This run uses the ASAP7 PDK with modified .lib files. The gates' delay, capacitance and power values were changed, so the results differ from those of the original ASAP7. The other PDK files (.lef, .gds, wire RC) are unchanged.

===== config.mk =====
export PLATFORM = asap7
export DESIGN_NAME = uart_rx_param
export DESIGN_NICKNAME = d
export VERILOG_FILES = /design/src/rtl/uart_rx_param.sv
export SDC_FILE = /design/constraint.sdc
export NUM_CORES = 1
export LEC_CHECK = 0
export BUFFER_PORTS_ARGS = -buffer_cell BUFx4_ASAP7_75t_R
export CORE_ASPECT_RATIO = 0.9
export CORE_MARGIN = 1.2
export CORE_UTILIZATION = 43
export CORNER = TC
export CTS_CLUSTER_SIZE = 8
export DETAILED_ROUTE_END_ITERATION = 8
export MAX_ROUTING_LAYER = M5
export PLACE_DENSITY = 0.64
export RECOVER_POWER = 100
export SYNTH_ARGS = -nofsm -noshare
export SYNTH_HDL_FRONTEND = slang
export SYNTH_SLANG_ARGS = --single-unit
export TC_NLDM_LIB_FILES = /design/modified/asap7sc7p5t_AO_RVT_TT_nldm_211120.lib /design/modified/asap7sc7p5t_INVBUF_RVT_TT_nldm_220122.lib /design/modified/asap7sc7p5t_OA_RVT_TT_nldm_211120.lib /design/modified/asap7sc7p5t_SIMPLE_RVT_TT_nldm_211120.lib /design/modified/asap7sc7p5t_SEQ_RVT_TT_nldm_220123.lib

===== constraint.sdc =====
# times in ps, capacitances in fF
create_clock -name i_clk -period 671 [get_ports i_clk]
set_input_delay 201.3 -clock i_clk [delete_from_list [all_inputs] [get_ports i_clk]]
set_output_delay 201.3 -clock i_clk [all_outputs]
set_load 5 [all_outputs]

===== src/rtl/uart_rx_param.sv =====
// Parametrised UART receiver: 2-FF synchroniser, 3-sample majority vote, optional parity,
// one or two stop bits, false-start rejection, frame-error and break reporting.
module uart_rx_param #(
  parameter int CLK_FREQ  = 25000000,
  parameter int BAUD_RATE = 115200,
  parameter int DATA_BITS = 8,
  parameter int PARITY    = 0,
  parameter int STOP_BITS = 1
) (
  input  logic                 i_clk,
  input  logic                 i_rst_n,
  input  logic                 i_uart,
  output logic [DATA_BITS-1:0] o_data,
  output logic                 o_valid,
  output logic                 o_parity_err,
  output logic                 o_frame_err,
  output logic                 o_break,
  output logic                 o_busy
);
  localparam int BAUD_PERIOD = CLK_FREQ / BAUD_RATE;
  localparam int HALF        = BAUD_PERIOD / 2;
  localparam int CNT_W       = $clog2(BAUD_PERIOD + 1);
  localparam logic [CNT_W-1:0] BAUD_M1   = CNT_W'(BAUD_PERIOD - 1);
  localparam logic [CNT_W-1:0] HALF_M1   = CNT_W'(HALF - 1);
  localparam logic [CNT_W-1:0] CNT_ONE   = CNT_W'(1);
  localparam logic [CNT_W-1:0] CNT_ZERO  = CNT_W'(0);
  localparam logic [3:0]       LAST_IDX  = 4'(DATA_BITS - 1);
  localparam logic             LAST_STOP = 1'(STOP_BITS - 1);

  typedef enum logic [2:0] {
    S_IDLE   = 3'd0,
    S_START  = 3'd1,
    S_DATA   = 3'd2,
    S_PARITY = 3'd3,
    S_STOP   = 3'd4
  } state_e;

  function automatic logic majority3(input logic [2:0] s);
    return (s[2] & s[1]) | (s[2] & s[0]) | (s[1] & s[0]);
  endfunction

  function automatic logic parity_error(input logic [DATA_BITS-1:0] data, input logic pbit);
    logic odd_ones;
    odd_ones = ^{data, pbit};
    case (PARITY)
      32'sd1:  return ~odd_ones;
      32'sd2:  return odd_ones;
      default: return 1'b0;
    endcase
  endfunction

  logic                 sync1_q, sync1_d, sync2_q, sync2_d;
  logic [2:0]           samp_q, samp_d;
  state_e               state_q, state_d;
  logic [CNT_W-1:0]     cnt_q, cnt_d;
  logic [3:0]           idx_q, idx_d;
  logic                 stop_q, stop_d;
  logic [DATA_BITS-1:0] shift_q, shift_d;
  logic                 perr_acc_q, perr_acc_d, ferr_acc_q, ferr_acc_d, low_q, low_d;
  logic [DATA_BITS-1:0] data_q, data_d;
  logic                 valid_q, valid_d, perr_q, perr_d, ferr_q, ferr_d;
  logic                 brk_q, brk_d, busy_q, busy_d;
  logic                 tick_s, bit_s, fall_s;

  assign tick_s = (cnt_q == CNT_ZERO);
  assign bit_s  = majority3(samp_q);
  assign fall_s = samp_q[1] & ~samp_q[0];

  // Next-state, sampling and frame-result logic.
  always_comb begin
    sync1_d    = i_uart;
    sync2_d    = sync1_q;
    samp_d     = {samp_q[1:0], sync2_q};
    state_d    = state_q;
    cnt_d      = tick_s ? cnt_q : cnt_q - CNT_ONE;
    idx_d      = idx_q;
    stop_d     = stop_q;
    shift_d    = shift_q;
    perr_acc_d = perr_acc_q;
    ferr_acc_d = ferr_acc_q;
    low_d      = low_q;
    data_d     = data_q;
    valid_d    = 1'b0;
    perr_d     = perr_q;
    ferr_d     = ferr_q;
    brk_d      = brk_q;
    case (state_q)
      S_IDLE: begin
        if (fall_s) begin
          state_d = S_START;
          cnt_d   = HALF_M1;
        end else begin
          state_d = S_IDLE;
        end
      end
      S_START: begin
        if (tick_s) begin
          // A high majority at mid-start means the edge was noise.
          if (bit_s) begin
            state_d = S_IDLE;
            cnt_d   = HALF_M1;
          end else begin
            state_d    = S_DATA;
            cnt_d      = BAUD_M1;
            idx_d      = 4'd0;
            low_d      = 1'b1;
            perr_acc_d = 1'b0;
            ferr_acc_d = 1'b0;
          end
        end else begin
          state_d = S_START;
        end
      end
      S_DATA: begin
        if (tick_s) begin
          shift_d = {bit_s, shift_q[DATA_BITS-1:1]};
          low_d   = low_q & ~bit_s;
          cnt_d   = BAUD_M1;
          if (idx_q == LAST_IDX) begin
            stop_d  = 1'b0;
            state_d = (PARITY != 32'sd0) ? S_PARITY : S_STOP;
          end else begin
            idx_d = idx_q + 4'd1;
          end
        end else begin
          state_d = S_DATA;
        end
      end
      S_PARITY: begin
        if (tick_s) begin
          perr_acc_d = parity_error(shift_q, bit_s);
          low_d      = low_q & ~bit_s;
          cnt_d      = BAUD_M1;
          stop_d     = 1'b0;
          state_d    = S_STOP;
        end else begin
          state_d = S_PARITY;
        end
      end
      S_STOP: begin
        if (tick_s) begin
          ferr_acc_d = ferr_acc_q | ~bit_s;
          low_d      = low_q & ~bit_s;
          cnt_d      = BAUD_M1;
          // Leave for IDLE right at the last stop sample so an early next start is caught.
          if (stop_q == LAST_STOP) begin
            state_d = S_IDLE;
            valid_d = 1'b1;
            data_d  = shift_q;
            perr_d  = perr_acc_q;
            ferr_d  = ferr_acc_d;
            brk_d   = low_d;
          end else begin
            stop_d = 1'b1;
          end
        end else begin
          state_d = S_STOP;
        end
      end
      default: begin
        state_d = S_IDLE;
      end
    endcase
    busy_d = (state_d != S_IDLE);
  end

  // State and output registers; line-side flops reset high so release gives no edge.
  always_ff @(posedge i_clk or negedge i_rst_n) begin
    if (!i_rst_n) begin
      sync1_q    <= 1'b1;
      sync2_q    <= 1'b1;
      samp_q     <= 3'b111;
      state_q    <= S_IDLE;
      cnt_q      <= CNT_ZERO;
      idx_q      <= 4'd0;
      stop_q     <= 1'b0;
      shift_q    <= {DATA_BITS{1'b0}};
      perr_acc_q <= 1'b0;
      ferr_acc_q <= 1'b0;
      low_q      <= 1'b0;
      data_q     <= {DATA_BITS{1'b0}};
      valid_q    <= 1'b0;
      perr_q     <= 1'b0;
      ferr_q     <= 1'b0;
      brk_q      <= 1'b0;
      busy_q     <= 1'b0;
    end else begin
      sync1_q    <= sync1_d;
      sync2_q    <= sync2_d;
      samp_q     <= samp_d;
      state_q    <= state_d;
      cnt_q      <= cnt_d;
      idx_q      <= idx_d;
      stop_q     <= stop_d;
      shift_q    <= shift_d;
      perr_acc_q <= perr_acc_d;
      ferr_acc_q <= ferr_acc_d;
      low_q      <= low_d;
      data_q     <= data_d;
      valid_q    <= valid_d;
      perr_q     <= perr_d;
      ferr_q     <= ferr_d;
      brk_q      <= brk_d;
      busy_q     <= busy_d;
    end
  end

  assign o_data       = data_q;
  assign o_valid      = valid_q;
  assign o_parity_err = perr_q;
  assign o_frame_err  = ferr_q;
  assign o_break      = brk_q;
  assign o_busy       = busy_q;
endmodule


===== asap7_excerpts/config.mk =====
# Some lines of asap7/config.mk
# A value set with ?= is a default, which the design's own settings replace.
export DONT_USE_CELLS          = *x1p*_ASAP7* *xp*_ASAP7*
export DONT_USE_CELLS          += SDF* ICG*
export MIN_ROUTING_LAYER       ?= M2
export MIN_CLK_ROUTING_LAYER   ?= M4
export MAX_ROUTING_LAYER       ?= M7

===== asap7_excerpts/tech.lef =====
# Some lines of asap7/lef/asap7_tech_1x_201209.lef
LAYER M2
  TYPE ROUTING ;
  DIRECTION HORIZONTAL ;
  WIDTH 0.018 ;
  PITCH 0.045 0.036 ;
END M2
LAYER M3
  TYPE ROUTING ;
  DIRECTION VERTICAL ;
  PITCH 0.036 ;
  WIDTH 0.018 ;
END M3
LAYER M4
  TYPE ROUTING ;
  DIRECTION HORIZONTAL ;
  PITCH 0.048 ;
  WIDTH 0.024 ;
END M4
LAYER M5
  TYPE ROUTING ;
  DIRECTION VERTICAL ;
  PITCH 0.048 ;
  WIDTH 0.024 ;
END M5
LAYER M6
  TYPE ROUTING ;
  DIRECTION HORIZONTAL ;
  PITCH 0.064 ;
  WIDTH 0.032 ;
END M6
LAYER M7
  TYPE ROUTING ;
  DIRECTION VERTICAL ;
  PITCH 0.064 ;
  WIDTH 0.032 ;
  TYPE ROUTING ;
  DIRECTION VERTICAL ;
END M7
# Some lines of asap7/lef/asap7sc7p5t_28_R_1x_220121a.lef
SITE asap7sc7p5t
  CLASS CORE ;
  SIZE 0.054 BY 0.270 ;
END asap7sc7p5t

===== asap7_excerpts/setRC.tcl =====
# Some lines of asap7/setRC.tcl
# Resistance in kohm and capacitance in fF, per um of wire. Final timing uses extracted values instead.
set_layer_rc -layer M2 -resistance 4.62311E-02 -capacitance 1.84542E-01
set_layer_rc -layer M3 -resistance 3.63251E-02 -capacitance 1.53955E-01
set_layer_rc -layer M4 -resistance 2.03083E-02 -capacitance 1.89434E-01
set_layer_rc -layer M5 -resistance 1.93005E-02 -capacitance 1.71593E-01
set_layer_rc -layer M6 -resistance 1.18619E-02 -capacitance 1.76146E-01
set_layer_rc -layer M7 -resistance 1.25311E-02 -capacitance 1.47030E-01
set_wire_rc -signal -resistance 3.23151E-02 -capacitance 1.73323E-01
set_wire_rc -clock -resistance 5.13971E-02 -capacitance 1.44549E-01

===== asap7_excerpts/modified/cells.lib =====
/* modified .lib (not the original values) */
/* Excerpt of the modified library that the flow read. It holds, for a selection of cell families,
   the type with the most total area after synthesis of the first run. Some cells of the worst setup
   path after synthesis of the first run are included. Delay tables are given for some arcs of that
   path, cut to the rows and columns near its slews and loads. Where several tables fit an arc's
   edges, the slowest sets its delay; tables that set no delay on this path are left out. Further
   tables are examples, with their first few index points only. Units and nominal conditions, the
   same in each file, are given once. Everything else is left out. */
/* /design/modified/asap7sc7p5t_AO_RVT_TT_nldm_211120.lib (modified) */
library (asap7sc7p5t_AO_RVT_TT_nldm_211120) {
  delay_model : table_lookup;
  capacitive_load_unit (1,ff);
  leakage_power_unit : "1pW";
  time_unit : "1ps";
  voltage_unit : "1V";
  input_threshold_pct_fall : 50;
  input_threshold_pct_rise : 50;
  nom_voltage : 0.7;
  output_threshold_pct_fall : 50;
  output_threshold_pct_rise : 50;
  slew_lower_threshold_pct_fall : 10;
  slew_lower_threshold_pct_rise : 10;
  slew_upper_threshold_pct_fall : 90;
  slew_upper_threshold_pct_rise : 90;
  lu_table_template (delay_template_7x7_x1) {
    variable_1 : input_net_transition;
    variable_2 : total_output_net_capacitance;
  }
  power_lut_template (power_template_7x7_x1) {
    variable_1 : input_transition_time;
    variable_2 : total_output_net_capacitance;
  }
  cell (AO21x1_ASAP7_75t_R) {
    area : 0.08748;
    leakage_power () {
      value : 83.7198;
    }
    pin (Y) {
      direction : output;
      function : "(A1 * A2) + (B)";
      timing () {
        related_pin : "A1";
        timing_sense : positive_unate;
        timing_type : combinational;
        cell_rise (delay_template_7x7_x1) {
          index_1 ("5, 10");
          index_2 ("0.72, 1.44");
          values ( \
            "22.7185, 27.1775", \
            "24.228, 28.6849" \
          );
        }
      }
      internal_power () {
        related_pin : "B";
        when : "(!A1 * !A2)";
        rise_power (power_template_7x7_x1) {
          index_1 ("5, 10, 20");
          index_2 ("0.72, 1.44, 2.88");
          values ( \
            "0.114211, 0.118792, 0.122543", \
            "0.109511, 0.113833, 0.117721", \
            "0.104905, 0.108547, 0.113454" \
          );
        }
      }
    }
    pin (A1) {
      direction : input;
      capacitance : 0.656109;
    }
    pin (A2) {
      direction : input;
      capacitance : 0.672624;
    }
    pin (B) {
      direction : input;
      capacitance : 0.67347;
    }
  }
}
/* /design/modified/asap7sc7p5t_INVBUF_RVT_TT_nldm_220122.lib (modified) */
library (asap7sc7p5t_INVBUF_RVT_TT_nldm_211120) {
  lu_table_template (delay_template_7x7_x1) {
    variable_1 : input_net_transition;
    variable_2 : total_output_net_capacitance;
  }
  cell (BUFx12f_ASAP7_75t_R) {
    area : 0.26244;
    leakage_power () {
      value : 605.723;
    }
    pin (Y) {
      direction : output;
      function : "A";
    }
    pin (A) {
      direction : input;
      capacitance : 3.02232;
    }
  }
  cell (BUFx6f_ASAP7_75t_R) {
    area : 0.1458;
    pin (Y) {
      direction : output;
      function : "A";
      timing () {
        related_pin : "A";
        timing_sense : positive_unate;
        timing_type : combinational;
        cell_fall (delay_template_7x7_x1) {
          index_1 ("10, 20, 40, 80");
          index_2 ("5.76, 11.52");
          values ( \
            "28.5088, 33.8961", \
            "33.5748, 38.9628", \
            "42.3313, 47.9064", \
            "54.502, 60.3098" \
          );
        }
      }
    }
    pin (A) {
      direction : input;
      capacitance : 1.5517;
    }
  }
  cell (INVx1_ASAP7_75t_R) {
    area : 0.04374;
    leakage_power () {
      value : 17.9056;
    }
    pin (Y) {
      direction : output;
      function : "!A";
      timing () {
        related_pin : "A";
        timing_sense : negative_unate;
        timing_type : combinational;
        cell_rise (delay_template_7x7_x1) {
          index_1 ("5, 10");
          index_2 ("0.72, 1.44");
          values ( \
            "10.7752, 15.3524", \
            "13.571, 18.1208" \
          );
        }
      }
    }
    pin (A) {
      direction : input;
      capacitance : 0.551736;
    }
  }
}
/* /design/modified/asap7sc7p5t_OA_RVT_TT_nldm_211120.lib (modified) */
library (asap7sc7p5t_OA_RVT_TT_nldm_211120) {
  lu_table_template (delay_template_7x7_x1) {
    variable_1 : input_net_transition;
    variable_2 : total_output_net_capacitance;
  }
  power_lut_template (power_template_7x7_x1) {
    variable_1 : input_transition_time;
    variable_2 : total_output_net_capacitance;
  }
  cell (OA21x2_ASAP7_75t_R) {
    area : 0.10206;
    leakage_power () {
      value : 120.919;
    }
    pin (Y) {
      direction : output;
      function : "(A1 * B) + (A2 * B)";
      timing () {
        related_pin : "B";
        timing_sense : positive_unate;
        timing_type : combinational;
        when : "(A1 * !A2)";
        cell_rise (delay_template_7x7_x1) {
          index_1 ("20, 40");
          index_2 ("1.44, 2.88");
          values ( \
            "35.3254, 40.4635", \
            "41.0133, 46.2139" \
          );
        }
      }
      internal_power () {
        related_pin : "B";
        when : "(!A1 * A2)";
        rise_power (power_template_7x7_x1) {
          index_1 ("5, 10");
          index_2 ("1.44, 2.88");
          values ( \
            "0.185363, 0.19432", \
            "0.181411, 0.190098" \
          );
        }
      }
    }
    pin (A1) {
      direction : input;
      capacitance : 0.610152;
    }
    pin (A2) {
      direction : input;
      capacitance : 0.64338;
    }
    pin (B) {
      direction : input;
      capacitance : 0.629919;
    }
  }
}
/* /design/modified/asap7sc7p5t_SIMPLE_RVT_TT_nldm_211120.lib (modified) */
library (asap7sc7p5t_SIMPLE_RVT_TT_nldm_211120) {
  lu_table_template (delay_template_7x7_x1) {
    variable_1 : input_net_transition;
    variable_2 : total_output_net_capacitance;
  }
  cell (AND3x1_ASAP7_75t_R) {
    area : 0.08748;
    leakage_power () {
      value : 69.5244;
    }
    pin (Y) {
      direction : output;
      function : "(A * B * C)";
    }
    pin (A) {
      direction : input;
      capacitance : 0.666423;
    }
    pin (B) {
      direction : input;
      capacitance : 0.624907;
    }
    pin (C) {
      direction : input;
      capacitance : 0.624088;
    }
  }
  cell (AND5x2_ASAP7_75t_R) {
    area : 0.2916;
    pin (Y) {
      direction : output;
      function : "(A * B * C * D * E)";
      timing () {
        related_pin : "E";
        timing_sense : positive_unate;
        timing_type : combinational;
        cell_fall (delay_template_7x7_x1) {
          index_1 ("40, 80, 160");
          index_2 ("5.76, 11.52");
          values ( \
            "77.5118, 93.7163", \
            "97.7965, 113.829", \
            "127.561, 144.011" \
          );
        }
      }
    }
    pin (A) {
      direction : input;
      capacitance : 1.12708;
    }
    pin (B) {
      direction : input;
      capacitance : 1.07234;
    }
    pin (C) {
      direction : input;
      capacitance : 1.10493;
    }
    pin (D) {
      direction : input;
      capacitance : 1.07081;
    }
    pin (E) {
      direction : input;
      capacitance : 1.05648;
    }
  }
  cell (MAJx2_ASAP7_75t_R) {
    area : 0.13122;
    leakage_power () {
      value : 106.186;
    }
    pin (Y) {
      direction : output;
      function : "(A * B) + (A * C) + (B * C)";
      timing () {
        related_pin : "A";
        timing_sense : positive_unate;
        timing_type : combinational;
        cell_rise (delay_template_7x7_x1) {
          index_1 ("5, 10, 20");
          index_2 ("1.44, 2.88, 5.76");
          values ( \
            "24.6413, 29.0139, 36.4381", \
            "26.3187, 30.6826, 38.1064", \
            "29.9969, 34.3436, 41.7666" \
          );
        }
      }
    }
    pin (A) {
      direction : input;
      capacitance : 0.507975;
    }
    pin (B) {
      direction : input;
      capacitance : 0.958553;
    }
    pin (C) {
      direction : input;
      capacitance : 0.815159;
    }
  }
  cell (NAND2x1_ASAP7_75t_R) {
    area : 0.08748;
    leakage_power () {
      value : 50.1795;
    }
    pin (Y) {
      direction : output;
      function : "(!A) + (!B)";
      timing () {
        related_pin : "B";
        timing_sense : negative_unate;
        timing_type : combinational;
        cell_rise (delay_template_7x7_x1) {
          index_1 ("10, 20");
          index_2 ("0.72, 1.44, 2.88");
          values ( \
            "11.4831, 14.8805, 21.5178", \
            "15.0385, 18.9613, 25.5962" \
          );
        }
      }
    }
    pin (A) {
      direction : input;
      capacitance : 1.03969;
    }
    pin (B) {
      direction : input;
      capacitance : 1.03985;
    }
  }
  cell (NOR2x1_ASAP7_75t_R) {
    area : 0.08748;
    leakage_power () {
      value : 37.7489;
    }
    pin (Y) {
      direction : output;
      function : "(!A * !B)";
      timing () {
        related_pin : "A";
        timing_sense : negative_unate;
        timing_type : combinational;
        cell_rise (delay_template_7x7_x1) {
          index_1 ("5, 10");
          index_2 ("0.72, 1.44");
          values ( \
            "12.6298, 16.4477", \
            "14.6759, 18.524" \
          );
        }
      }
    }
    pin (A) {
      direction : input;
      capacitance : 0.981333;
    }
    pin (B) {
      direction : input;
      capacitance : 0.996836;
    }
  }
  cell (OR2x2_ASAP7_75t_R) {
    area : 0.08748;
    leakage_power () {
      value : 88.6097;
    }
    pin (Y) {
      direction : output;
      function : "(A) + (B)";
      timing () {
        related_pin : "A";
        timing_sense : positive_unate;
        timing_type : combinational;
        cell_rise (delay_template_7x7_x1) {
          index_1 ("5, 10");
          index_2 ("1.44, 2.88");
          values ( \
            "30.6518, 36.2409", \
            "33.5744, 39.1899" \
          );
        }
      }
    }
    pin (A) {
      direction : input;
      capacitance : 0.50165;
    }
    pin (B) {
      direction : input;
      capacitance : 0.515556;
    }
  }
  cell (TIEHIx1_ASAP7_75t_R) {
    area : 0.04374;
    leakage_power () {
      value : 0.455953;
    }
    pin (H) {
      direction : output;
      function : "1";
    }
  }
  cell (XNOR2x2_ASAP7_75t_R) {
    area : 0.16038;
    leakage_power () {
      value : 87.5187;
    }
    pin (Y) {
      direction : output;
      function : "(A * B) + (!A * !B)";
      timing () {
        related_pin : "A";
        timing_sense : positive_unate;
        timing_type : combinational;
        when : "B";
        cell_rise (delay_template_7x7_x1) {
          index_1 ("5, 10, 20");
          index_2 ("1.44, 2.88, 5.76");
          values ( \
            "36.4209, 42.5674, 53.123", \
            "38.3412, 44.4869, 55.0446", \
            "42.0802, 48.2056, 58.724" \
          );
        }
      }
    }
    pin (A) {
      direction : input;
      capacitance : 1.25472;
    }
    pin (B) {
      direction : input;
      capacitance : 1.21305;
    }
  }
}
/* /design/modified/asap7sc7p5t_SEQ_RVT_TT_nldm_220123.lib (modified) */
library (asap7sc7p5t_SEQ_RVT_TT_nldm_220123) {
  lu_table_template (delay_template_7x7) {
    variable_1 : input_net_transition;
    variable_2 : total_output_net_capacitance;
  }
  power_lut_template (passive_power_template_7x1) {
    variable_1 : input_transition_time;
  }
  cell (DFFASRHQNx1_ASAP7_75t_R) {
    area : 0.37908;
    leakage_power () {
      value : 141.392;
    }
    pin (QN) {
      direction : output;
      function : "IQN";
      timing () {
        related_pin : "CLK";
        timing_sense : non_unate;
        timing_type : rising_edge;
        cell_fall (delay_template_7x7) {
          index_1 ("5, 10");
          index_2 ("1.44, 2.88, 5.76, 11.52");
          values ( \
            "83.7115, 96.7912, 116.129, 147.254", \
            "86.1954, 99.2814, 118.619, 149.751" \
          );
        }
      }
    }
    pin (CLK) {
      direction : input;
      capacitance : 0.518447;
      internal_power () {
        when : "(!D * !RESETN * !SETN * !QN)";
        rise_power (passive_power_template_7x1) {
          index_1 ("5, 10, 20");
          values ( \
            "0.285705, 0.282596, 0.277374" \
          );
        }
      }
    }
    pin (D) {
      direction : input;
      capacitance : 0.62908;
    }
    pin (RESETN) {
      direction : input;
      capacitance : 0.828565;
    }
    pin (SETN) {
      direction : input;
      capacitance : 1.20898;
    }
    ff (IQN,IQNN) {
      clear : "!SETN";
      clocked_on : "CLK";
      next_state : "!D";
      preset : "!RESETN";
    }
  }
}

The following results are with the modified .lib, not the original.
# Yosys cells after proc, flatten, opt, wreduce, memory -nomap -nowiden
# Cells that the tools add are included.
# op_classes
eq_ne,13
n_reduce_logical,16
mux,38
addsub,2
n_bitwise,11
# ops
op,n
2-to-1 mux 8 bit,5
one-hot mux 8 bit (3 select lines),1
2-to-1 mux 3 bit,6
2-to-1 mux 4 bit,4
2-to-1 mux 1 bit,15
one-hot mux 3 bit (5 select lines),1
!= test 2 bit (second input constant),7
AND reduction 4 bit,3
AND reduction 5 bit,2
zero test 8 bit,1
one-hot mux 4 bit (2 select lines),1
nonzero test 2 bit,4
subtractor 8 x 1 -> 8 bit (second input constant),1
equality test 3 x 2 -> 1 bit (second input constant),2
one-hot mux 1 bit (2 select lines),3
nonzero test 3 bit,2
bitwise AND 1 bit,5
adder 4 x 1 -> 4 bit (second input constant),1
equality test 4 x 3 -> 1 bit (second input constant),1
equality test 3 x 1 -> 1 bit (second input constant),1
equality test 3 bit (second input constant),1
zero test 3 bit,1
inverter 1 bit,3
bitwise OR 1 bit,3
6 further kinds,6
# word_totals
in_bits,3
register_bits,45
out_inout_bits,13

# Logic depth before layout (Yosys ltp)
# Gate-level depths: netlist of the first run.
# depth
word_depth,7
mapped_depth,6
depth_no_buf,5

# Worst setup path after synthesis of the first run
# OpenSTA, ideal clock, no wires.
# synth_path
path_kind,flip-flop to flip-flop
from,register cnt_q[1]
to,"register data_q[2], in the netlist o_data[2]"
synth_period_minus_slack_ps,432.1
arrival_time_ps,397.3
stages_incl_launch_ff,7
required_ps,636.2
setup_ps,34.8
path_buffers,1
slack_ps,238.9
cell_sequence,DFFASRHQNx1 > AND5x2 > AND3x4 > AND2x4 > BUFx6f > NAND2x1 > OA21x2
# synth_between
elab_chain_len,2
# synth_rtl
item,line,source
start: declaration,55,"logic [CNT_W-1:0] cnt_q, cnt_d;"
start signal: assignment,192,cnt_q <= cnt_d;
zero test 8 bit,65,assign tick_s = (cnt_q == CNT_ZERO);
AND reduction 3 bit (no source line),--,
end signal: assignment,181,data_q <= {DATA_BITS{1'b0}};
end signal: assignment,199,data_q <= data_d;
end: declaration,60,"logic [DATA_BITS-1:0] data_q, data_d;"
# Every way passes these cells.
# A chain may end at the register's enable or synchronous reset.

# Final worst setup path of the first run
# layout_path
from,register cnt_q[0]
to,"register data_q[2], in the netlist o_data[2]"
# The elaborated chain is that of the path after synthesis.

# The excerpt's cells in the synthesized netlist of the first run
# synth_cell_usage
cell_type,n,total_area_um2
DFFASRHQNx1,42,15.921
AO21x1,18,1.575
OA21x2,15,1.531
AND3x1,14,1.225
INVx1,24,1.050
NAND2x1,10,0.875
XNOR2x2,3,0.481
NOR2x1,4,0.350
OR2x2,4,0.350
AND5x2,1,0.292
BUFx12f,1,0.262
MAJx2,2,0.262
BUFx6f,1,0.146
TIEHIx1,1,0.044
types not in the excerpt (17),45,5.088
total,185,29.452

# Slew, load and delay along the worst setup path after synthesis of the first run
# OpenSTA, ideal clock, no wires.
# synth_launch
path_kind,flip-flop to flip-flop
launch_clock_arrival_ps,0.0
# synth_arcs
cell_type,arc,edge_in_out,input_slew_ps,fanout,load_cap_fF,arc_delay_ps,t_out_ps
DFFASRHQNx1,CLK->QN,rise->fall,0.0,4,3.84,100.7,100.7
AND5x2,E->Y,fall->fall,63.7,7,6.74,92.3,193.0
AND3x4,B->Y,fall->fall,45.4,3,4.96,66.8,259.8
AND2x4,A->Y,fall->fall,24.8,7,7.36,48.8,308.6
BUFx6f,A->Y,fall->fall,30.4,10,7.63,39.9,348.5
NAND2x1,B->Y,fall->rise,19.9,1,0.63,14.5,363.0
OA21x2,B->Y,rise->rise,26.6,1,0.63,34.3,397.3
# synth_capture
arrival_time_ps,397.3
required_ps,636.2
slack_ps,238.9

The following results are with the modified .lib, not the original.
==> reports/metrics.yaml, run 1 <==
r2r_setup_slack_ps: 123
die_y_um: 10.3
hpwl_um: 319
cts_max_level: 2
ios: 16
p_per_area_nw_per_um2: 5980
p_leak_nw: 14.5
min_path_cells: 1
rsz0062_at_grt: "false"
cts_buffers: 5
drt-m2-wl_um: 206
cts_resized: 0
insertion_delay_ps: 85
worstPathBufferInverterCount: 0
synth_compound_area_frac: 0.174
cts.sinks: 42
setup_viol: 0
finalCritPeriodShare: 0.816
die_w_um: 11.1
avgViaCountPerCell: 6.08
wl_m4_um: 26
final_util: 0.517
vias: 1807
diodes: 0
synth_common_cells: "DFFASRHQNx1 (42), INVx1 (24), AO21x1 (18)"
hold_path_startpoint: "sync1_q"
critPathMaxStageDelay_ps: 129
clockBufferDepth: 2
avgSynthCellArea_um2: 0.159
cp_max_fo: 21
m3_length_um: 202
fin_skew_ps: 9.00
gp_congestion: 0.574
core_area_um2: 65.3
min_period_ps: 548
grt_pass1_wl_um: 760
yosys.area_share.adder: 0.00891
crit_arrival_ps: 607
synthToLayoutAreaGrowth_pct: 14.6
critPathLaunchType: "flop"
cp_top_family: "simple AND/OR/NAND/NOR gates"
synth_comb_area_leader: "simple AND/OR/NAND/NOR gates"
timing.hold.ws_ps: 71.6
status: "completed"
cp-end-kind: "flop"
async_flop_share: 1.00
initial_core_util: 0.451
layout.nets: 243
syn-cell-area_um2: 29.5
cts_setup_buffers: 0
r2r-start: "cnt_q[0]"
slew-limit-headroom: 0.0887
top_layer_used: "M5"
worstHoldPathType: "reg2reg"
critPathSlowestCell: "DFFASRHQNx1"
cts_hold_buf: 0
crit_chain: "AND5x1, AND3x4, AND2x2, OA21x2"
yosys_warnings: 1
drive_gt1_frac: 0.224
grt_pass1_vias: 1700
cts_tree: "done"
rr_worst_depth: 4
max_freq_mhz: 1830
synth_seq_cells: 42
dieArea_um2: 114
multi_input_area_um2: 11.2
syn_inst: 185
yosys.area_share.simple: 0.189
final_hold_viol_count: 0
synth-xor-area-share: 0.0218
drt_iter0_drc: 44
synth_top_area_frac: 0.541
path_clk_slew_ps: 58
grt_max_degree: 43
synthFlopType: "DFFASRHQNx1"
fillers: 362
grtUsageTotal: 0.0682
synth_most_common_cell: "DFFASRHQNx1"
rows: 28
synth_cell_types: 31
netlist_top_cells_area: "DFFASRHQNx1 (54%), AO21x1 (5.3%), OA21x2 (5.2%), AOI21x1 (5.1%), AND3x1 (4.2%)"
antenna_left: 0
worst_pin_slew_ps: 292
seqCellArea_um2: 15.9
drv_slew: 0
crit_type: "reg2reg"
r2r-end: "o_data[2]"
io_buffers: 14
dr.pass1.iters: 2
hold_end: "sync2_q"
yosysSeqAreaShare: 0.541
cts-root-buf: "BUFx2"
drc: 0
peakVddDrop_mv: 1.63
maxCapViolCount: 0
required_ps: 730
grt-ovfl-total: 0
wl_per_cell_um: 1.51
synth_top_cell_by_area: "DFFASRHQNx1"
tns_ps: 0
wl_um: 448
-- worst max-delay path by stage --
| stage | startpoint | to | slack (ps) | cells after the start |
|---|---|---|---|---|
| floorplan | cnt_q[1] | o_data[2] | 239 | 6 |
| CTS | cnt_q[1] | o_frame_err | 174 | 5 |
| global route | cnt_q[0] | o_data[2] | 110 | 4 |
| detailed placement | cnt_q[1] | o_frame_err | 188 | 5 |
| global placement | cnt_q[1] | o_frame_err | 193 | 5 |
| finish | cnt_q[0] | o_data[2] | 123 | 4 |
-- cells in the final DEF, fill, tap and decap left out, drive strengths merged --
cell       instances
AND2               6
AND4               1
OR2                4
MAJ                2
AND5               4
OA21              15
BUF               20
TIELO              1
OAI21              2
AOI21             13
TIEHI             42
NAND3              2
AND3              15
INV               26
XOR2               1
AOI211             1
OR4                2
NAND2             12
AO21              19
XNOR2              3
OR3                4
NOR2               4
DFFASRHQN         42
-- layout make-up --
type / instances / share of cell area
well taps: 56 / 0.0484
inverters: 24 / 0.0311
tie cells: 43 / 0.0557
clock buffers: 6 / 0.0169
flip-flops and latches: 42 / 0.472
multi-input cells: 110 / 0.331
clock inverters: 2 / 0.00303
repair buffers: 14 / 0.0415
-- state kept, by name (all words and copies together), names as in the netlist --
signal and flops:
cnt_q 8, ferr_acc_q 1, idx_q 4, low_q 1, o_break 1, o_busy 1
o_data 8, o_frame_err 1, o_valid 1, samp_q 3, shift_q 8, state_q 3
sync1_q 1, sync2_q 1
-- stage by stage --
| step | area [µm²] | power, mW | setup slack, ps | instances |
|---|---|---|---|---|
| after floorplan | 31.2 | 0.146 | 239 | 226 |
| after global placement | 33.5 | 0.153 | 193 | 289 |
| after detailed placement | 33.5 | 0.154 | 188 | 289 |
| after CTS | 34.2 | 0.204 | 174 | 297 |
| after global routing | 33.7 | 0.208 | 110 | 297 |
| final | 33.7 | 0.202 | 123 | 297 |
-- per-layer routing --
layer  GRT usage  vias up
M1             -      680
M3        0.0955       76
M4        0.0137       15
M6             -        0
M5        0.0223        0
M7             -        -
M2         0.127     1036
-- cell families after synthesis --
logic type	Yosys count
other	2
adders and majority gates	2
DFF	42
AOI/OAI and AO/OA	50
and+or+nand+nor	54
xor gates and xnor gates	4
buffers and inverters	31
-- report_power, final --
| group | switching (mW) | total (mW) | internal [mW] |
|---|---|---|---|
| Combinational | 0.0278 | 0.0632 | 0.0354 |
| Clock | 0.0256 | 0.0515 | 0.0259 |
| Sequential | 0.0158 | 0.0871 | 0.0713 |
| Total | 0.0691 | 0.202 | 0.133 |
(Power assumes the default switching activity.)
==> inputs of run 2 (changes only) <==
==> constraint.sdc (replaced) <==
# times in ps, capacitances in fF
create_clock -name i_clk -period 550 [get_ports i_clk]
set_input_delay 165 -clock i_clk [delete_from_list [all_inputs] [get_ports i_clk]]
set_output_delay 165 -clock i_clk [all_outputs]
set_load 5 [all_outputs]
The following results are with the modified .lib, not the original.
==> run 2 against run 1 <==
Compared with the run above:
- clock skew shrank 0.60 ps
- cell count is the same
- critical path depth grew 1
- power grew 23%
- fmax grew 11%
- via count shrank 2.8%
- global-route usage shrank 0.074 points
- sequential power grew 23%
- hold slack lost 0.58 ps
- first-iteration DRC count shrank 25%
- routed wire length shrank 0.22%
==> reports/metrics.yaml, run 2 (same netlist as run 1, synthesis figures left out) <==
worstHoldPathType: "reg2reg"
status: "completed"
maxCapViolCount: 0  # unchanged
path_clk_slew_ps: 59  # about the same
crit_chain: "AND5x2, AND3x4, AND2x4, AND3x1, AOI21x1"
cp_max_fo: 21  # unchanged
grtUsageTotal: 0.0675  # -0.000736
final_hold_viol_count: 0  # unchanged
worst_pin_slew_ps: 290  # -1.79 ps
initial_core_util: 0.451  # unchanged
vias: 1756  # -2.8%
avgViaCountPerCell: 5.91  # -2.8%
hold_path_startpoint: "sync1_q"
dr.pass1.iters: 2  # unchanged
min_path_cells: 1  # unchanged
die_w_um: 11.1  # unchanged
grt-ovfl-total: 0  # unchanged
core_area_um2: 65.3  # unchanged
clockBufferDepth: 2  # unchanged
grt_pass1_vias: 1682  # -1.1%
seqCellArea_um2: 15.9  # unchanged
grt_pass1_wl_um: 757  # -0.39%
hpwl_um: 321  # +0.56%
cts_resized: 0  # unchanged
drc: 0  # unchanged
crit_type: "reg2reg"
layout.nets: 243  # unchanged
wl_per_cell_um: 1.51  # -0.22%
io_buffers: 14  # unchanged
drt_iter0_drc: 33  # -25%
critPathLaunchType: "flop"
dieArea_um2: 114  # unchanged
p_per_area_nw_per_um2: 7300  # +22%
rows: 28  # unchanged
die_y_um: 10.3  # unchanged
critPathSlowestCell: "DFFASRHQNx1"
rr_worst_depth: 5  # +1
ios: 16  # unchanged
drive_gt1_frac: 0.228  # +0.00415
cts_buffers: 5  # unchanged
cts_hold_buf: 0  # unchanged
r2r-start: "cnt_q[1]"
max_freq_mhz: 2030  # +11%
finalCritPeriodShare: 0.894  # +0.0780
gp_congestion: 0.576  # +0.26%
critPathMaxStageDelay_ps: 126  # -3 ps
cts-root-buf: "BUFx2"
slew-limit-headroom: 0.0943  # +0.00560
p_leak_nw: 14.7  # +0.94%
cts_tree: "done"
fillers: 353  # -2.5%
cts_max_level: 2  # unchanged
peakVddDrop_mv: 1.79  # +10%
insertion_delay_ps: 85  # about the same
required_ps: 609  # -121 ps
multi_input_area_um2: 11.4  # +2.1%
r2r-end: "o_frame_err"
fin_skew_ps: 8.40  # -0.597 ps
most-common-layout-cells: "DFFASRHQNx1 (42), TIEHIx1 (42), INVx1 (25)"
tns_ps: 0  # unchanged
cp-end-kind: "flop"
antenna_left: 0  # unchanged
synthToLayoutAreaGrowth_pct: 15.3
cts.sinks: 42  # unchanged
finalPower_uw: 248  # +23%
r2r_setup_slack_ps: 58  # -65 ps
hold_end: "sync2_q"
drv_slew: 0  # unchanged
crit_arrival_ps: 551  # -56 ps
setup_viol: 0  # unchanged
rsz0062_at_grt: "false"
diodes: 0  # unchanged
wl_um: 447  # -0.22%
min_period_ps: 492  # -55.8 ps
cts_setup_buffers: 0  # unchanged
grt_max_degree: 43  # unchanged
==> run 2: cell types whose count changed in the layout (fill, tap and decap cells not counted) <==
| cell | delta |
|---|---|
| AND2x2 | -1 |
| AND5x2 | +1 |
| AND2x4 | +1 |
| AND5x1 | -1 |
==> run 2: worst max-delay path by stage <==
stage,startpoint,endpoint,depth (start not counted)
2_1_floorplan,cnt_q[1],o_data[2],6
3_3_place_gp,cnt_q[1],o_frame_err,5
3_5_place_dp,cnt_q[1],o_frame_err,5
4_1_cts,cnt_q[1],o_frame_err,5
5_1_grt,cnt_q[1],o_frame_err,5
6_report,cnt_q[1],o_frame_err,5
==> run 2: metal layers <==
layer,vias up,routed length (µm),global-route usage
M7,-,0,-
M1,680,-,-
M6,0,0,-
M5,0,14,0.0189
M3,60,206,0.0958
M4,14,25,0.0165
M2,1002,200,0.124
==> run 2: final cells by class <==
type | count | share of cell area
Clock buffer | 6 | 0.0167
Clock inverter | 2 | 0.00300
Inverter | 24 | 0.0309
Multi-Input combinational cell | 110 | 0.336
Sequential cell | 42 | 0.469
Tap cell | 56 | 0.0481
Tie cell | 43 | 0.0554
Timing Repair Buffer | 14 | 0.0412
==> run 2: power breakdown <==
part           total (mW)  leakage, nW  internal, mW  switching, mW
Combinational      0.0776         11.0        0.0438         0.0337
Sequential          0.107         3.19        0.0870         0.0203
Clock              0.0631        0.506        0.0316         0.0314
Total               0.248         14.7         0.162         0.0855
==> run 2: critical path: cells and delay by family (launching register included) <==
family	cells	cell delay (ps)
DFF	1	126
AOI/OAI and AO/OA	1	21
and+or+nand+nor	4	313
==> run 2: metrics by stage <==
step                hold WS (ps)  area [µm²]  cells  worst slack (ps)  utilization
floorplan                   71.3        31.2    226               118            -
global placement            72.3        33.5    289              71.8        0.513
detailed placement          74.2        33.5    289              66.6        0.513
CTS                         71.9        34.2    297              55.8        0.523
global route                70.8        34.0    297              45.5        0.520
finish                      71.0        34.0    297              58.2        0.520
==> inputs of run 3 (changes only) <==
--- a/config.mk
+++ b/config.mk
@@ -5,15 +5,16 @@
 export SDC_FILE = /design/constraint.sdc
 export NUM_CORES = 1
 export LEC_CHECK = 0
+export ABC_AREA = 0
 export BUFFER_PORTS_ARGS = -buffer_cell BUFx4_ASAP7_75t_R
 export CORE_ASPECT_RATIO = 0.9
 export CORE_MARGIN = 1.2
-export CORE_UTILIZATION = 43
+export CORE_UTILIZATION = 42
 export CORNER = TC
 export CTS_CLUSTER_SIZE = 8
 export DETAILED_ROUTE_END_ITERATION = 8
 export MAX_ROUTING_LAYER = M5
-export PLACE_DENSITY = 0.64
+export PLACE_DENSITY = 0.63
 export RECOVER_POWER = 100
 export SYNTH_ARGS = -nofsm -noshare
 export SYNTH_HDL_FRONTEND = slang
The following results are with the modified .lib, not the original.
==> run 3 against run 2 <==
Compared with the run above:
- first-iteration DRC count decreased by 12%
- critical path depth unchanged
- sequential power about the same
- cell count decreased by 0.34%
- clock skew increased by 0.26 ps
- register-to-register slack got worse by 18 ps
- global-route usage decreased by 0.67 points
- clock power decreased by 22%
- highest routed layer unchanged
==> reports/metrics.yaml, run 3 (same netlist as run 1, synthesis figures left out) <==
fin_skew_ps: 8.66  # +0.258 ps
avgViaCountPerCell: 6.06  # +2.5%
grt_pass1_wl_um: 701  # -7.4%
p_sw_frac: 0.360  # +0.0149
place_area_um2: 33.5  # unchanged
drv_slew: 0  # unchanged
clkPwrFrac: 0.212  # -0.042
cp-end-kind: "flop"
r2r-end: "o_frame_err"
power_frac_seq: 0.456  # +0.023
critPathMaxStageDelay_ps: 127  # about the same
final_hold_viol_count: 0  # unchanged
fillers: 353  # unchanged
grt-ovfl-total: 0  # unchanged
initial_core_util: 0.445  # -0.00557
wl_um: 428  # -4.3%
cts_tree: "done"
cts-root-buf: "BUFx2"
internal_power_uw: 149  # -8.4%
drive_gt1_frac: 0.225  # -0.00322
combPwrFrac: 0.331  # +0.018
antenna_left: 0  # unchanged
insertion_delay_ps: 85  # about the same
synthToLayoutAreaGrowth_pct: 14.4
crit_chain: "AND5x1, AND3x4, AND2x4, AND3x1, AOI21x1"
grt_pass1_vias: 1460  # -13%
cts.sinks: 42  # unchanged
finalInstanceArea_um2: 33.7  # -0.82%
p_per_area_nw_per_um2: 6900  # -5.5%
grt_max_degree: 43  # unchanged
r2r_setup_slack_ps: 40  # -18 ps
hold_end: "samp_q[0]"
setup_viol: 0  # unchanged
die_w_um: 11.2  # +0.93%
die_y_um: 10.3  # +0.90%
p_sw_uw: 83.6  # -2.2%
worst_pin_slew_ps: 291  # +1.45 ps
crit_arrival_ps: 591  # +40 ps
gp_congestion: 0.596  # +3.5%
hold_path_startpoint: "sync2_q"
crit_type: "reg2reg"
cts_resized: 0  # unchanged
maxCapViolCount: 0  # unchanged
ios: 16  # unchanged
path_clk_slew_ps: 58  # about the same
rr_worst_depth: 5  # unchanged
cts_buffers: 5  # unchanged
drt_iter0_drc: 29  # -12%
r2r-start: "cnt_q[0]"
cts_hold_buf: 0  # unchanged
path_depth: 5  # unchanged
critPathSlowestCell: "DFFASRHQNx1"
required_ps: 631  # +22 ps
min_path_cells: 1  # unchanged
critPathLaunchType: "flop"
max_freq_mhz: 1960  # -3.6%
seqCellArea_um2: 15.9  # unchanged
drc: 0  # unchanged
multi_input_area_um2: 11.3  # -1.0%
wl_per_cell_um: 1.45  # -3.9%
diodes: 0  # unchanged
cp_top_family: "simple AND/OR/NAND/NOR gates"
io_buffers: 14  # unchanged
most-common-layout-cells: "DFFASRHQNx1 (42), TIEHIx1 (42), INVx1 (25)"
hpwl_um: 309  # -3.9%
rsz0062_at_grt: "false"
peakVddDrop_mv: 1.56  # -13%
tns_ps: 0  # unchanged
worstPathBufferInverterCount: 0  # unchanged
layout.nets: 243  # unchanged
grtUsageTotal: 0.0608  # -0.00668
dr.pass1.iters: 2  # unchanged
cp_max_fo: 21  # unchanged
core_area_um2: 66.1  # +1.3%
p_leak_nw: 14.5  # -1.5%
worstHoldPathType: "reg2reg"
dieArea_um2: 116  # +1.8%
clockBufferDepth: 2  # unchanged
slew-limit-headroom: 0.0897  # -0.00454
min_period_ps: 510  # +18.2 ps
rows: 28  # unchanged
vias: 1794  # +2.2%
cts_max_level: 2  # unchanged
finalCritPeriodShare: 0.927  # +0.0330
cts_setup_buffers: 0  # unchanged
status: "completed"
## run 3: changes by cell type in the layout (fill, tap and decap cells not counted)
cell     before  now
AND5x1        3    4
AND5x2        1    0
BUFx10        1    0
INVx2         1    0
INVx5         0    1
NAND2x1      12   11
NAND2x2       0    1
## run 3: how the worst max path moves through the flow
stage / startpoint / to / slack, ps
2_1_floorplan: cnt_q[1] / o_data[2] / 118
3_3_place_gp: cnt_q[1] / o_frame_err / 72
3_5_place_dp: cnt_q[1] / o_frame_err / 70
4_1_cts: cnt_q[1] / o_frame_err / 58
5_1_grt: cnt_q[0] / o_frame_err / 25
6_report: cnt_q[0] / o_frame_err / 40
## run 3: power groups by stage
stage	logic, mW	clock network [mW]	registers, mW
5_1_grt	0.0803	0.0531	0.107
3_3_place_gp	0.0775	0	0.110
3_5_place_dp	0.0779	0	0.110
4_1_cts	0.0782	0.0506	0.107
2_1_floorplan	0.0728	0	0.105
6_report	0.0770	0.0493	0.106
## run 3: layout make-up
class                      instances  area share
sequential                        42       0.473
multi-input combinational        110       0.335
tie                               43      0.0558
tap                               56      0.0485
timing repair buffer              14      0.0415
inverter                          24      0.0312
clock buffer                       5      0.0108
clock inverter                     2     0.00433
## run 3: layer usage
metal,global-route usage,vias to the layer above,wire (µm)
M1,-,679,-
M2,0.123,1020,191
M3,0.0764,84,188
M4,0.0169,11,36
M5,0.0158,0,11
M6,-,0,0
M7,-,-,0
## run 3: metrics by stage
step,total power [mW],setup WS (ps),util,hold WS [ps],instances
2_1_floorplan,0.178,118,-,71.3,226
3_5_place_dp,0.188,69.5,0.507,73.4,289
6_report,0.232,40.1,0.509,70.5,296
4_1_cts,0.236,57.6,0.514,71.2,296
3_3_place_gp,0.187,71.6,0.507,71.8,289
5_1_grt,0.240,25.0,0.509,70.3,296
